--- src/rtl/xadc_multi_monitor.sv ---
// xadc_multi_monitor
//   DRP read sequencer for the XADC wizard. On every XADC end-of-conversion it
//   reads NUM_CH status registers over DRP, optionally smooths each channel with
//   a first-order IIR filter, and publishes the results as a packed bank.
//
// Ports
//   clk, rst          system/DRP clock, synchronous active-high reset
//   eoc_in            XADC end-of-conversion pulse
//   drp_*             DRP master (read-only: dwe and di tied low)
//   ch_data           per-channel 12-bit results, ch k at [12k+:12]
//   ch_update         one-cycle pulse once a full sweep is in ch_data
//   drp_timeout_err   sticky, any DRP read abandoned for lack of drdy
//   eoc_overrun       sticky, eoc_in seen while a sweep was busy
//   temp_hi_thresh,
//   temp_alarm        ch 0 over-threshold alarm with 16-LSB hysteresis;
//                     present only when XADC_MON_ALARM_EN is defined
//
// State | meaning
//   IDLE  | waiting for eoc_in
//   REQ   | one-cycle DRP read request for channel idx
//   WAIT  | waiting for drdy, bounded by DRP_TIMEOUT
//   STORE | filter update of channel idx
//   NEXT  | advance to next channel or finish the sweep
module xadc_multi_monitor #(
  parameter int unsigned         NUM_CH      = 3,
  parameter logic [NUM_CH*7-1:0] CH_ADDR     = {7'h02, 7'h01, 7'h00},
  parameter int unsigned         AVG_SHIFT   = 0,
  parameter int unsigned         DRP_TIMEOUT = 64
) (
  input  logic                   clk,
  input  logic                   rst,
  input  logic                   eoc_in,
  output logic [6:0]             drp_daddr,
  output logic                   drp_den,
  output logic                   drp_dwe,
  output logic [15:0]            drp_di,
  input  logic                   drp_drdy,
  input  logic [15:0]            drp_do,
`ifdef XADC_MON_ALARM_EN
  input  logic [11:0]            temp_hi_thresh,
  output logic                   temp_alarm,
`endif
  output logic [NUM_CH*12-1:0]   ch_data,
  output logic                   ch_update,
  output logic                   drp_timeout_err,
  output logic                   eoc_overrun
);

  localparam int unsigned IDX_W = (NUM_CH > 1) ? $clog2(NUM_CH) : 1;
  localparam int unsigned TMO_W = $clog2(DRP_TIMEOUT);
  localparam logic [IDX_W-1:0] LAST_IDX = IDX_W'(NUM_CH - 1);
  localparam logic [TMO_W-1:0] TMO_LAST = TMO_W'(DRP_TIMEOUT - 1);

  typedef enum logic [2:0] {S_IDLE, S_REQ, S_WAIT, S_STORE, S_NEXT} state_t;

  state_t             state_q, state_d;
  logic [IDX_W-1:0]   idx_q, idx_d;
  logic [TMO_W-1:0]   tmo_q, tmo_d;
  logic [11:0]        sample_q, sample_d;
  logic [6:0]         daddr_q, daddr_d;
  logic               den_q, den_d;
  logic               upd_q, upd_d;
  logic               err_q, err_d;
  logic               ovr_q, ovr_d;
  logic [NUM_CH-1:0]  first_q, first_d;
  logic [11:0]        ch_q [NUM_CH];
  logic [11:0]        ch_d [NUM_CH];

  logic [11:0]        cur_avg;
  logic signed [12:0] diff;
  logic signed [12:0] step;
  logic [11:0]        filt;

  // |diff >>> n| <= |diff|, so the 12-bit truncated sum never wraps.
  always_comb begin
    cur_avg = ch_q[idx_q];
    diff    = $signed({1'b0, sample_q}) - $signed({1'b0, cur_avg});
    step    = diff >>> AVG_SHIFT;
    filt    = cur_avg + step[11:0];
  end

  always_comb begin
    state_d  = state_q;
    idx_d    = idx_q;
    tmo_d    = tmo_q;
    sample_d = sample_q;
    err_d    = err_q;
    ovr_d    = ovr_q;
    first_d  = first_q;
    ch_d     = ch_q;
    unique case (state_q)
      S_IDLE: begin
        if (eoc_in) begin
          idx_d   = '0;
          state_d = S_REQ;
        end
      end
      S_REQ: begin
        tmo_d   = '0;
        state_d = S_WAIT;
      end
      S_WAIT: begin
        if (drp_drdy) begin
          sample_d = drp_do[15:4];
          state_d  = S_STORE;
        end else if (tmo_q == TMO_LAST) begin
          err_d   = 1'b1;
          state_d = S_NEXT;
        end else begin
          tmo_d = tmo_q + 1'b1;
        end
      end
      S_STORE: begin
        ch_d[idx_q]    = first_q[idx_q] ? filt : sample_q;
        first_d[idx_q] = 1'b1;
        state_d        = S_NEXT;
      end
      S_NEXT: begin
        if (idx_q == LAST_IDX) begin
          state_d = S_IDLE;
        end else begin
          idx_d   = idx_q + 1'b1;
          state_d = S_REQ;
        end
      end
      default: state_d = S_IDLE;
    endcase
    // Includes the cycle NEXT returns to IDLE: the sweep is still busy then.
    if (eoc_in && (state_q != S_IDLE)) ovr_d = 1'b1;
    // Registered outputs: den/daddr/ch_update are valid during REQ/NEXT.
    den_d   = (state_d == S_REQ);
    daddr_d = (state_d == S_REQ) ? CH_ADDR[32'(idx_d) * 7 +: 7] : daddr_q;
    upd_d   = (state_d == S_NEXT) && (idx_q == LAST_IDX);
  end

  always_ff @(posedge clk) begin
    if (rst) begin
      state_q  <= S_IDLE;
      idx_q    <= '0;
      tmo_q    <= '0;
      sample_q <= '0;
      daddr_q  <= '0;
      den_q    <= 1'b0;
      upd_q    <= 1'b0;
      err_q    <= 1'b0;
      ovr_q    <= 1'b0;
      first_q  <= '0;
      for (int k = 0; k < NUM_CH; k++) ch_q[k] <= '0;
    end else begin
      state_q  <= state_d;
      idx_q    <= idx_d;
      tmo_q    <= tmo_d;
      sample_q <= sample_d;
      daddr_q  <= daddr_d;
      den_q    <= den_d;
      upd_q    <= upd_d;
      err_q    <= err_d;
      ovr_q    <= ovr_d;
      first_q  <= first_d;
      ch_q     <= ch_d;
    end
  end

  for (genvar g = 0; g < NUM_CH; g++) begin : g_pack
    assign ch_data[12*g +: 12] = ch_q[g];
  end

  assign drp_daddr       = daddr_q;
  assign drp_den         = den_q;
  assign drp_dwe         = 1'b0;
  assign drp_di          = '0;
  assign ch_update       = upd_q;
  assign drp_timeout_err = err_q;
  assign eoc_overrun     = ovr_q;

`ifdef XADC_MON_ALARM_EN
  logic alarm_q, alarm_d;
  logic store0_q, store0_d;

  // Compare one cycle after ch 0 is written, against the registered value.
  always_comb begin
    store0_d = (state_q == S_STORE) && (idx_q == '0);
    alarm_d  = alarm_q;
    if (store0_q) begin
      if (ch_q[0] >= temp_hi_thresh)
        alarm_d = 1'b1;
      else if (({1'b0, ch_q[0]} + 13'd16) <= {1'b0, temp_hi_thresh})
        alarm_d = 1'b0;
    end
  end

  always_ff @(posedge clk) begin
    if (rst) begin
      alarm_q  <= 1'b0;
      store0_q <= 1'b0;
    end else begin
      alarm_q  <= alarm_d;
      store0_q <= store0_d;
    end
  end

  assign temp_alarm = alarm_q;
`endif

endmodule
--- config.mk ---
export PLATFORM = ihp-sg13g2
export DESIGN_NAME = xadc_multi_monitor
export DESIGN_NICKNAME = d
export VERILOG_FILES = /design/src/rtl/xadc_multi_monitor.sv
export SDC_FILE = /design/constraint.sdc
export NUM_CORES = 1
export LEC_CHECK = 0
export CAP_MARGIN = 20
export CORE_ASPECT_RATIO = 0.75
export CORE_MARGIN = 35
export CORE_UTILIZATION = 60
export DETAILED_ROUTE_END_ITERATION = 8
export DONT_BUFFER_PORTS = 1
export PLACE_DENSITY = 0.86
export SETUP_SLACK_MARGIN = 0.4
export SLEW_MARGIN = 10
export SYNTH_ARGS = -nofsm -noshare
export SYNTH_HDL_FRONTEND = slang
export SYNTH_SLANG_ARGS = --single-unit
export TNS_END_PERCENT = 5
--- constraint.sdc ---
create_clock -name clk -period 2.05 [get_ports clk]
set_clock_uncertainty 0.1 [all_clocks]
set_input_delay 0.3075 -clock clk [delete_from_list [all_inputs] [get_ports clk]]
set_output_delay 0.3075 -clock clk [all_outputs]
set_load 0.02 [all_outputs]
==> reports/metrics.yaml, run 1 <==
synthesis:
  synth-simple-area-share_pct: 22.2
  yosysSeqAreaShare_pct: 58.6
  synth_cells: 330
  synth_top_cell_by_area: "dfrbpq_1"
  synth_top_area_share_pct: 58.6
  ys.flop_type: "dfrbpq_1"
  synth_comb_area_leader: "simple AND/OR/NAND/NOR gates"
  yosysUniqueCellTypes: 30
  syn_avg_cell_area_um2: 16.5
  ys_seq_elements: 65
  ys_top_cells_by_area: "dfrbpq_1, nand2_1, a21oi_1"
  synth-xor-area-share_pct: 0
  synth_compound_area_share_pct: 12.8
  netlist_area_um2: 5440
  ys_warn_count: 1
  synthMuxAreaShare_pct: 0
clocking:
  cts.sinks: 65
  htree_levels: 4
  numCtsBuffers: 17
  cts_root_buf: "buf_4"
  clockBufferDepth: 2
  tritoncts: "built"
  clk_pin_slew_worst_paths_ps: 30
  clk_latency_ps: 330
timing:
  hold_slack_ps: 21.3
  period_share_pct: 72.6
  hold_viol: 0
  worst_pin_slew_ps: 342
  finalMaxSlewViolations: 0
  rsz0062_at_grt: "false"
  setup_viol: 0
  fin_crit_ps: 1490
  tns_ps: 0
  setup_ws_ps: 562
  max_freq_ghz: 0.672
  maxSlewHeadroom_pct: 86.4
  drv_fanout: 1
setup_path:
  arrival_ps: 1590
  slowest_delay_ps: 340
  r2r_start: "state_q[0]"
  r2r_slack_ps: 560
  setup.worst_path.start: "state_q[0]"
  reg2reg_depth: 5
  crit_path_start_kind: "flip-flop"
  cp_slowest_cell: "nor2_1"
  cp_max_fo: 8
  rr_endpoint: "ch_data[31]"
  critPathCaptureType: "flip-flop"
  timing_worst_setup_path_type: "flip-flop to flip-flop"
  required_ps: 2150
  path_cells: "nand3b_1 > nor2_1 > buf_1 > nand2_1 > a21oi_1"
drt:
  drtAntennaViolNets: 0
  drc: 0
  routed-wl-metal4_um: 462
  metal3_length_um: 5630
  wirelength_metal2_um: 6220
  via_count: 2466
  drt-total-wl_um: 12300
  wl_per_cell_um: 27.7
  dr.pass1.iters: 4
  first_iter_violations: 215
  vias_per_cell: 5.55
floorplanning:
  start_util_pct: 62.6
  taps: 0
  core-area_um2: 8690
  rows: 21
  die_y_um: 152
  die_area_um2: 27400
  die_w_um: 180
  pin_count: 84
cells_and_area:
  n_antenna_cell: 0
  multiInputGateArea_um2: 1900
  area_delta_synth_final_pct: 21.2
  n_fill_cell: 337
  fin_util_pct: 75.9
  nets: 451
  drive_above_1_share_pct: 6.53
  final_common_cell: "nand2_1"
  seq_area_um2: 3180
  final_cell_mix: "nand2_1, dfrbpq_1, tiehi"
hold_path:
  whs_path_depth: 2
  hold_start: "drp_do[4]"
  whs_endpoint: "sample_q[0]"
  hold_path.class: "input port to flip-flop"
place:
  gp_congestion: 0.556
  port_buffers: 0
  place_ws_ps: 627
  dp_hpwl_um: 9050
grt:
  antenna_found_initial: 0
  grt_max_degree: 63
  grt-ovfl-total: 0
  track_usage_pct: 5.91
  grt_pass1_wl_um: 17700
  grt_pass1_vias: 2446
power_and_ir_drop:
  ir_worst_vdd_mv: 8.41
  fin_total_pwr_mw: 2.85
  power_leakage_nw: 173
  powerDensity_nw_per_um2: 433
outcome:
  violations: "fanout limit"
  status: "finished with violations"
run:
  maxCapViolations: 0
==> kinds of logic (layout without fill, tap and decap cells) <==
kind of cell / after synthesis / in the layout
compound gates: 74 / 74
buf+inv: 41 / 70
flops: 65 / 65
other cells: 2 / 87
simple gates: 148 / 148
==> worst max-delay path by stage <==
| stage | to | slack (ps) | cells past startpoint |
|---|---|---|---|
| 2_1_floorplan | tmo_q[2] | 970 | 5 |
| 3_3_place_gp | ch_data[35] | 680 | 5 |
| 3_5_place_dp | ch_data[24] | 630 | 5 |
| 4_1_cts | ch_update | 410 | 3 |
| 5_1_grt | ch_data[24] | 450 | 5 |
| 6_report | ch_data[31] | 560 | 5 |
==> worst max-delay path, delay by kind of cell, from the launching register on <==
family	cells	cell delay [ps]
compound gates	1	70
buf+inv	1	240
simple gates	3	670
flops	1	280
==> repair_timing <==
action / CTS / global route
hold buffers: 14 / 0
setup buffers: 0 / 0
setup endpoints to repair: 0 / 0
resized for setup: 0 / 0
endpoints found under the hold margin: 62 / 0
==> final cells by class <==
type / instances / area share (%)
tie: 87 / 9.58
sequential: 65 / 48.3
clock inverter: 15 / 1.24
multi-input combinational: 222 / 28.9
inverter: 3 / 0.248
timing repair buffer: 35 / 5.78
clock buffer: 17 / 5.95
==> where the power goes <==
group	switching (mW)	total, mW	internal [mW]
Sequential	0.0151	1.75	1.74
Combinational	0.0822	0.117	0.0349
Clock	0.377	0.986	0.609
==> routing by layer <==
metal	vias to the layer above	global-route usage, %	part of all wire (%)
Metal3	84	9.88	46
Metal4	0	0.110	3.8
Metal1	1247	-	-
Metal5	-	0	0
Metal2	1135	14.0	50
==> per-stage QoR <==
stage                     cells  area, um2
after floorplan             415       6050
after global placement      387       5810
after detailed placement    387       5810
after CTS                   433       6510
after global routing        444       6590
final                       444       6590
==> cells in the mapped netlist (all sizes together) (3+ instances only) <==
| master | number |
|---|---|
| and2 | 6 |
| nand2 | 102 |
| a21oi | 61 |
| nor2 | 14 |
| or2 | 3 |
| nand2b | 5 |
| o21ai | 7 |
| dfrbpq | 65 |
| buf | 38 |
| nor3 | 6 |
| a22oi | 4 |
| inv | 3 |
| nor2b | 4 |
==> registers in the layout, indices dropped and copies added, names as in the netlist <==
| name | flops |
|---|---|
| state_q | 3 |
| sample_q | 12 |
| drp_den | 1 |
| tmo_q | 6 |
| drp_timeout_err | 1 |
| ch_data | 36 |
| ch_update | 1 |
| idx_q | 2 |
| eoc_overrun | 1 |
| drp_daddr | 2 |
Note: power is estimated with default switching activity, not from simulation.
==> inputs of run 2 (changes only) <==
- clock period: 2.05 -> 1.55 ns (I/O delays scaled with it)
==> run 2 against run 1 <==
Compared with the run above:
- the run still ends with fanout limit unresolved
- maximum frequency rose by 26%
- total power up 34%
- critical path depth stayed put
- clock power rose by 34%
- first-iteration DRC count shrank 7.4%
- global-route usage shrank 0.20 points
- non-clock buffer count increased by 12
- worst hold slack better by 19 ps
- sequential power grew 33%
- routed wire length is 6.8% higher
- critical endpoint is now tmo_q[4]
- highest routed layer is now Metal5
==> reports/metrics.yaml, run 2 (synthesis results as in run 1) <==
setup_path:
  reg2reg_depth: 5
  cp_max_fo: 4
  setup.worst_path.start: "state_q[2]"
  cp_slowest_cell: "dfrbpq_2"
  slowest_delay_ps: 200
  timing_worst_setup_path_type: "flip-flop to flip-flop"
  r2r_start: "state_q[2]"
  crit_path_start_kind: "flip-flop"
  critPathCaptureType: "flip-flop"
  arrival_ps: 1270
  path_cells: "nand2b_2 > or2_2 > nor4_2 > o21ai_1 > a21oi_1"
  required_ps: 1640
  r2r_slack_ps: 370
  rr_endpoint: "tmo_q[4]"
timing:
  setup_viol: 0
  finalMaxSlewViolations: 0
  worst_pin_slew_ps: 253
  tns_ps: 0
  period_share_pct: 75.9
  fin_crit_ps: 1180
  rsz0062_at_grt: "true"
  hold_viol: 0
  maxSlewHeadroom_pct: 89.9
  max_freq_ghz: 0.850
  drv_fanout: 3
  hold_slack_ps: 40.4
power_and_ir_drop:
  fin_total_pwr_mw: 3.82
  power_leakage_nw: 160
  ir_worst_vdd_mv: 6.44
  powerDensity_nw_per_um2: 559
cells_and_area:
  n_antenna_cell: 0
  largest_reg_flops: 36
  fin_cells: 456
  final_common_cell: "nand2_1"
  fin_util_pct: 78.8
  nets: 463
  final_cell_mix: "nand2_1, tiehi, dfrbpq_1"
  drive_above_1_share_pct: 10.3
  area_delta_synth_final_pct: 25.9
floorplanning:
  die_w_um: 180
  rows: 21
  pin_count: 84
  die_area_um2: 27400
  taps: 0
  die_y_um: 152
  start_util_pct: 62.6
  core-area_um2: 8690
grt:
  antenna_found_initial: 0
  track_usage_pct: 5.71
  grt-ovfl-total: 0
  grt_pass1_vias: 2332
  grt_max_degree: 64
  grt_pass1_wl_um: 17000
drt:
  dr.pass1.iters: 4
  vias_per_cell: 5.63
  drc: 0
  wl_per_cell_um: 28.8
  first_iter_violations: 199
  drt-total-wl_um: 13100
  via_count: 2569
  drtAntennaViolNets: 0
clocking:
  clk_latency_ps: 330
  cts_root_buf: "buf_4"
  numCtsBuffers: 17
  clockBufferDepth: 2
  cts.sinks: 65
  htree_levels: 4
  clk_pin_slew_worst_paths_ps: 30
  tritoncts: "built"
outcome:
  status: "finished with violations"
  violations: "fanout limit"
place:
  dp_hpwl_um: 9040
  dp.cells: 389
  port_buffers: 0
  gp_congestion: 0.554
hold_path:
  whs_path_depth: 3
  hold_start: "drp_drdy"
  hold_path.class: "input port to flip-flop"
  whs_endpoint: "sample_q[9]"
run:
  maxCapViolations: 0
## run 2: cell types whose count changed in the layout (fill, tap and decap cells not counted), moves of 3 or more
cell | before | now
buf_4 | 1 | 4
dfrbpq_2 | 0 | 3
dfrbpq_1 | 65 | 62
buf_2 | 0 | 3
## run 2: stage by stage
stage / instance area (um2) / setup slack (ps)
floorplan: 6050 / 470
global placement: 5830 / 280
detailed placement: 5830 / 233
CTS: 6380 / 351
global route: 6840 / 311
finish: 6840 / 373
## run 2: worst max-delay path: cells and delay by family (launching register included)
| kind | cells | cell delay (ps) |
|---|---|---|
| DFF | 1 | 200 |
| and+or+nand+nor | 3 | 540 |
| AOI/OAI and AO/OA | 2 | 200 |
## run 2: final cells by class
class,instances,area [um2]
Timing Repair Buffer,47,606
Tie cell,87,631
Fill cell,331,1850
Sequential cell,65,3190
Multi-Input combinational cell,222,1930
Inverter,3,16.3
Clock buffer,17,392
Clock inverter,15,81.6
## run 2: worst max-delay path by stage
stage                        endpoint  slack, ps  depth (start not counted)
after global routing        ch_update        310                          6
final                        tmo_q[4]        370                          5
after detailed placement  ch_data[22]        230                          6
after CTS                 ch_data[35]        350                          6
after global placement    ch_data[19]        280                          6
after floorplan              tmo_q[2]        470                          5
## run 2: where the power goes
group / switching [mW] / total (mW) / internal, mW
clock network: 0.518 / 1.32 / 0.806
logic: 0.119 / 0.182 / 0.0638
registers: 0.0193 / 2.32 / 2.30
## run 2: metal layers
layer	up-vias	track usage (%)	wire length (um)
Metal3	105	9.86	6040
Metal1	1273	-	-
Metal5	-	0	5
Metal2	1189	13.2	6320
Metal4	2	0	780
## run 2: timing repair
item,in CTS,in global routing
setup buffers,5,12
pin swaps,3,6
hold buffers,1,17
hold endpoints to repair,64,64
gates resized for setup,8,8
endpoints found under the setup margin,46,47
==> inputs of run 3 (changes only) <==
- clock period: 1.55 -> 1.11 ns (I/O delays scaled with it)
==> run 3 against run 2 <==
Compared with the run above:
- the run ends with hold timing, fanout limit, setup timing unresolved
- via count up 18%
- setup slack got worse by 530 ps
- routed wire length grew 32%
- combinational power up 45%
- highest routed layer unchanged
- clock power up 44%
- sequential share of layout area shrank 2.2 points
- cell area grew 7.7%
- largest power group unchanged
- first-iteration DRC count rose by 94%
- register-to-register slack got worse by 530 ps
- non-clock buffer count rose by 12
- total power increased by 42%
- worst hold slack worse by 240 ps
==> reports/metrics.yaml, run 3 (synthesis results as in run 1) <==
outcome:
  status: "finished with violations"
  violations: "hold timing, fanout limit, setup timing"
drt:
  dr.pass1.iters: 5
  vias_per_cell: 6.48
  via_count: 3031
  drt-total-wl_um: 17400
  wl_per_cell_um: 37.1
  first_iter_violations: 386
  drtAntennaViolNets: 0
  drc: 0
cells_and_area:
  fin_cells: 468
  n_antenna_cell: 0
  area_delta_synth_final_pct: 35.5
  drive_above_1_share_pct: 39.5
  largest_reg_flops: 36
  final_common_cell: "tiehi"
  nets: 475
  final_cell_mix: "tiehi, nand2_2, nand2_1"
setup_path:
  cp_slowest_cell: "dfrbpq_2"
  r2r_start: "state_q[0]"
  r2r_slack_ps: -160
  timing_worst_setup_path_type: "flip-flop to flip-flop"
  slowest_delay_ps: 220
  cp_max_fo: 6
  crit_path_start_kind: "flip-flop"
  required_ps: 1200
  rr_endpoint: "ch_data[29]"
  crit_family: "buffers and inverters"
  crit_buf_inv: 3
  arrival_ps: 1360
  timing.critical_path.mode_cell: "buf_2"
  path_cells: "nand3b_1 > buf_2 > buf_2 > nor2_2 > buf_8 > nand2_1 > a21oi_1"
  reg2reg_depth: 7
  critPathCaptureType: "flip-flop"
clocking:
  htree_levels: 4
  tritoncts: "built"
  numCtsBuffers: 17
  clk_latency_ps: 330
  cts_root_buf: "buf_4"
  cts.sinks: 65
  clockBufferDepth: 2
  clk_pin_slew_worst_paths_ps: 30
timing:
  tns_ps: -3330
  period_share_pct: 114
  fin_crit_ps: 1270
  worst_pin_slew_ps: 288
  setup_ws_ps: -158
  rsz0062_at_grt: "true"
  maxSlewHeadroom_pct: 88.5
  setup_viol: 54
  max_freq_ghz: 0.789
  finalMaxSlewViolations: 0
  hold_viol: 64
  drv_fanout: 1
  hold_slack_ps: -195
grt:
  grt_pass1_vias: 2618
  grt-ovfl-total: 0
  grt_max_degree: 64
  track_usage_pct: 6.93
  grt_pass1_wl_um: 20700
  antenna_found_initial: 0
place:
  place_ws_ps: -16.2
  gp_congestion: 0.553
  port_buffers: 0
  dp.cells: 405
  dp_hpwl_um: 9270
floorplanning:
  pin_count: 84
  die_y_um: 152
  taps: 0
  die_area_um2: 27400
  start_util_pct: 62.6
  rows: 21
  die_w_um: 180
  core-area_um2: 8690
run:
  maxCapViolations: 0
power_and_ir_drop:
  ir_worst_vdd_mv: 9.93
  power_leakage_nw: 150
  fin_total_pwr_mw: 5.41
  powerDensity_nw_per_um2: 735
hold_path:
  whs_path_depth: 1
  hold_start: "rst"
  hold_path.class: "input port to flip-flop"
  whs_endpoint: "ch_data[24]"
-- run 3: changes by cell type in the layout (fill, tap and decap cells not counted), moves of 2 or more --
cell / previous run / this run
a21oi_2: 2 / 30
a21oi_1: 59 / 31
buf_2: 3 / 8
buf_16: 2 / 0
dfrbpq_1: 62 / 16
buf_8: 17 / 26
buf_1: 22 / 30
dfrbpq_2: 3 / 49
nand2_1: 100 / 50
dlygate4sd3_1: 16 / 9
nand2_2: 2 / 52
nor2_1: 12 / 9
nor2_2: 2 / 5
-- run 3: worst max-delay path by stage --
stage	startpoint	endpoint	slack, ps	cells past startpoint
after detailed placement	state_q[1]	ch_data[15]	-20	6
after floorplan	state_q[2]	tmo_q[2]	40	5
final	state_q[0]	ch_data[29]	-160	7
after global routing	state_q[0]	ch_data[9]	-170	6
after CTS	state_q[2]	tmo_q[5]	-4	5
after global placement	state_q[1]	ch_data[19]	40	6
-- run 3: per-layer routing --
metal | track usage (%) | vias up | wire [um]
Metal1 | - | 1300 | -
Metal2 | 17.2 | 1492 | 8290
Metal3 | 10.9 | 236 | 7420
Metal4 | 0.204 | 3 | 1650
Metal5 | 0 | - | 21
-- run 3: where the power goes --
group | internal, mW | total, mW | switching [mW]
registers | 3.22 | 3.25 | 0.0322
logic | 0.0886 | 0.263 | 0.174
clock network | 1.13 | 1.90 | 0.776
total | 4.43 | 5.41 | 0.983
-- run 3: metrics by stage --
| step | hold WS [ps] | util, % | instance area [um2] |
|---|---|---|---|
| finish | -195 | 84.8 | 7370 |
| global route | -183 | 84.8 | 7370 |
| CTS | -184 | 80.3 | 6980 |
| detailed placement | 153 | 68.8 | 5980 |
| global placement | 152 | 68.8 | 5980 |
| floorplan | 165 | - | 6060 |
-- run 3: timing repair --
action / CTS / global route
hold buffers: 3 / 6
setup endpoints to repair: 107 / 107
pin swaps: 62 / 20
setup buffers: 9 / 13
hold endpoints to repair: 65 / 64
gates resized for setup: 112 / 49
gates cloned: 0 / 0
-- run 3: layout make-up --
| cell class | instances | area [um2] |
|---|---|---|
| multi-input combinational | 222 | 2270 |
| clock inverter | 15 | 81.6 |
| sequential | 65 | 3270 |
| clock buffer | 17 | 392 |
| inverter | 3 | 16.3 |
| timing repair buffer | 59 | 702 |
| tie | 87 | 631 |
| fill | 243 | 1320 |
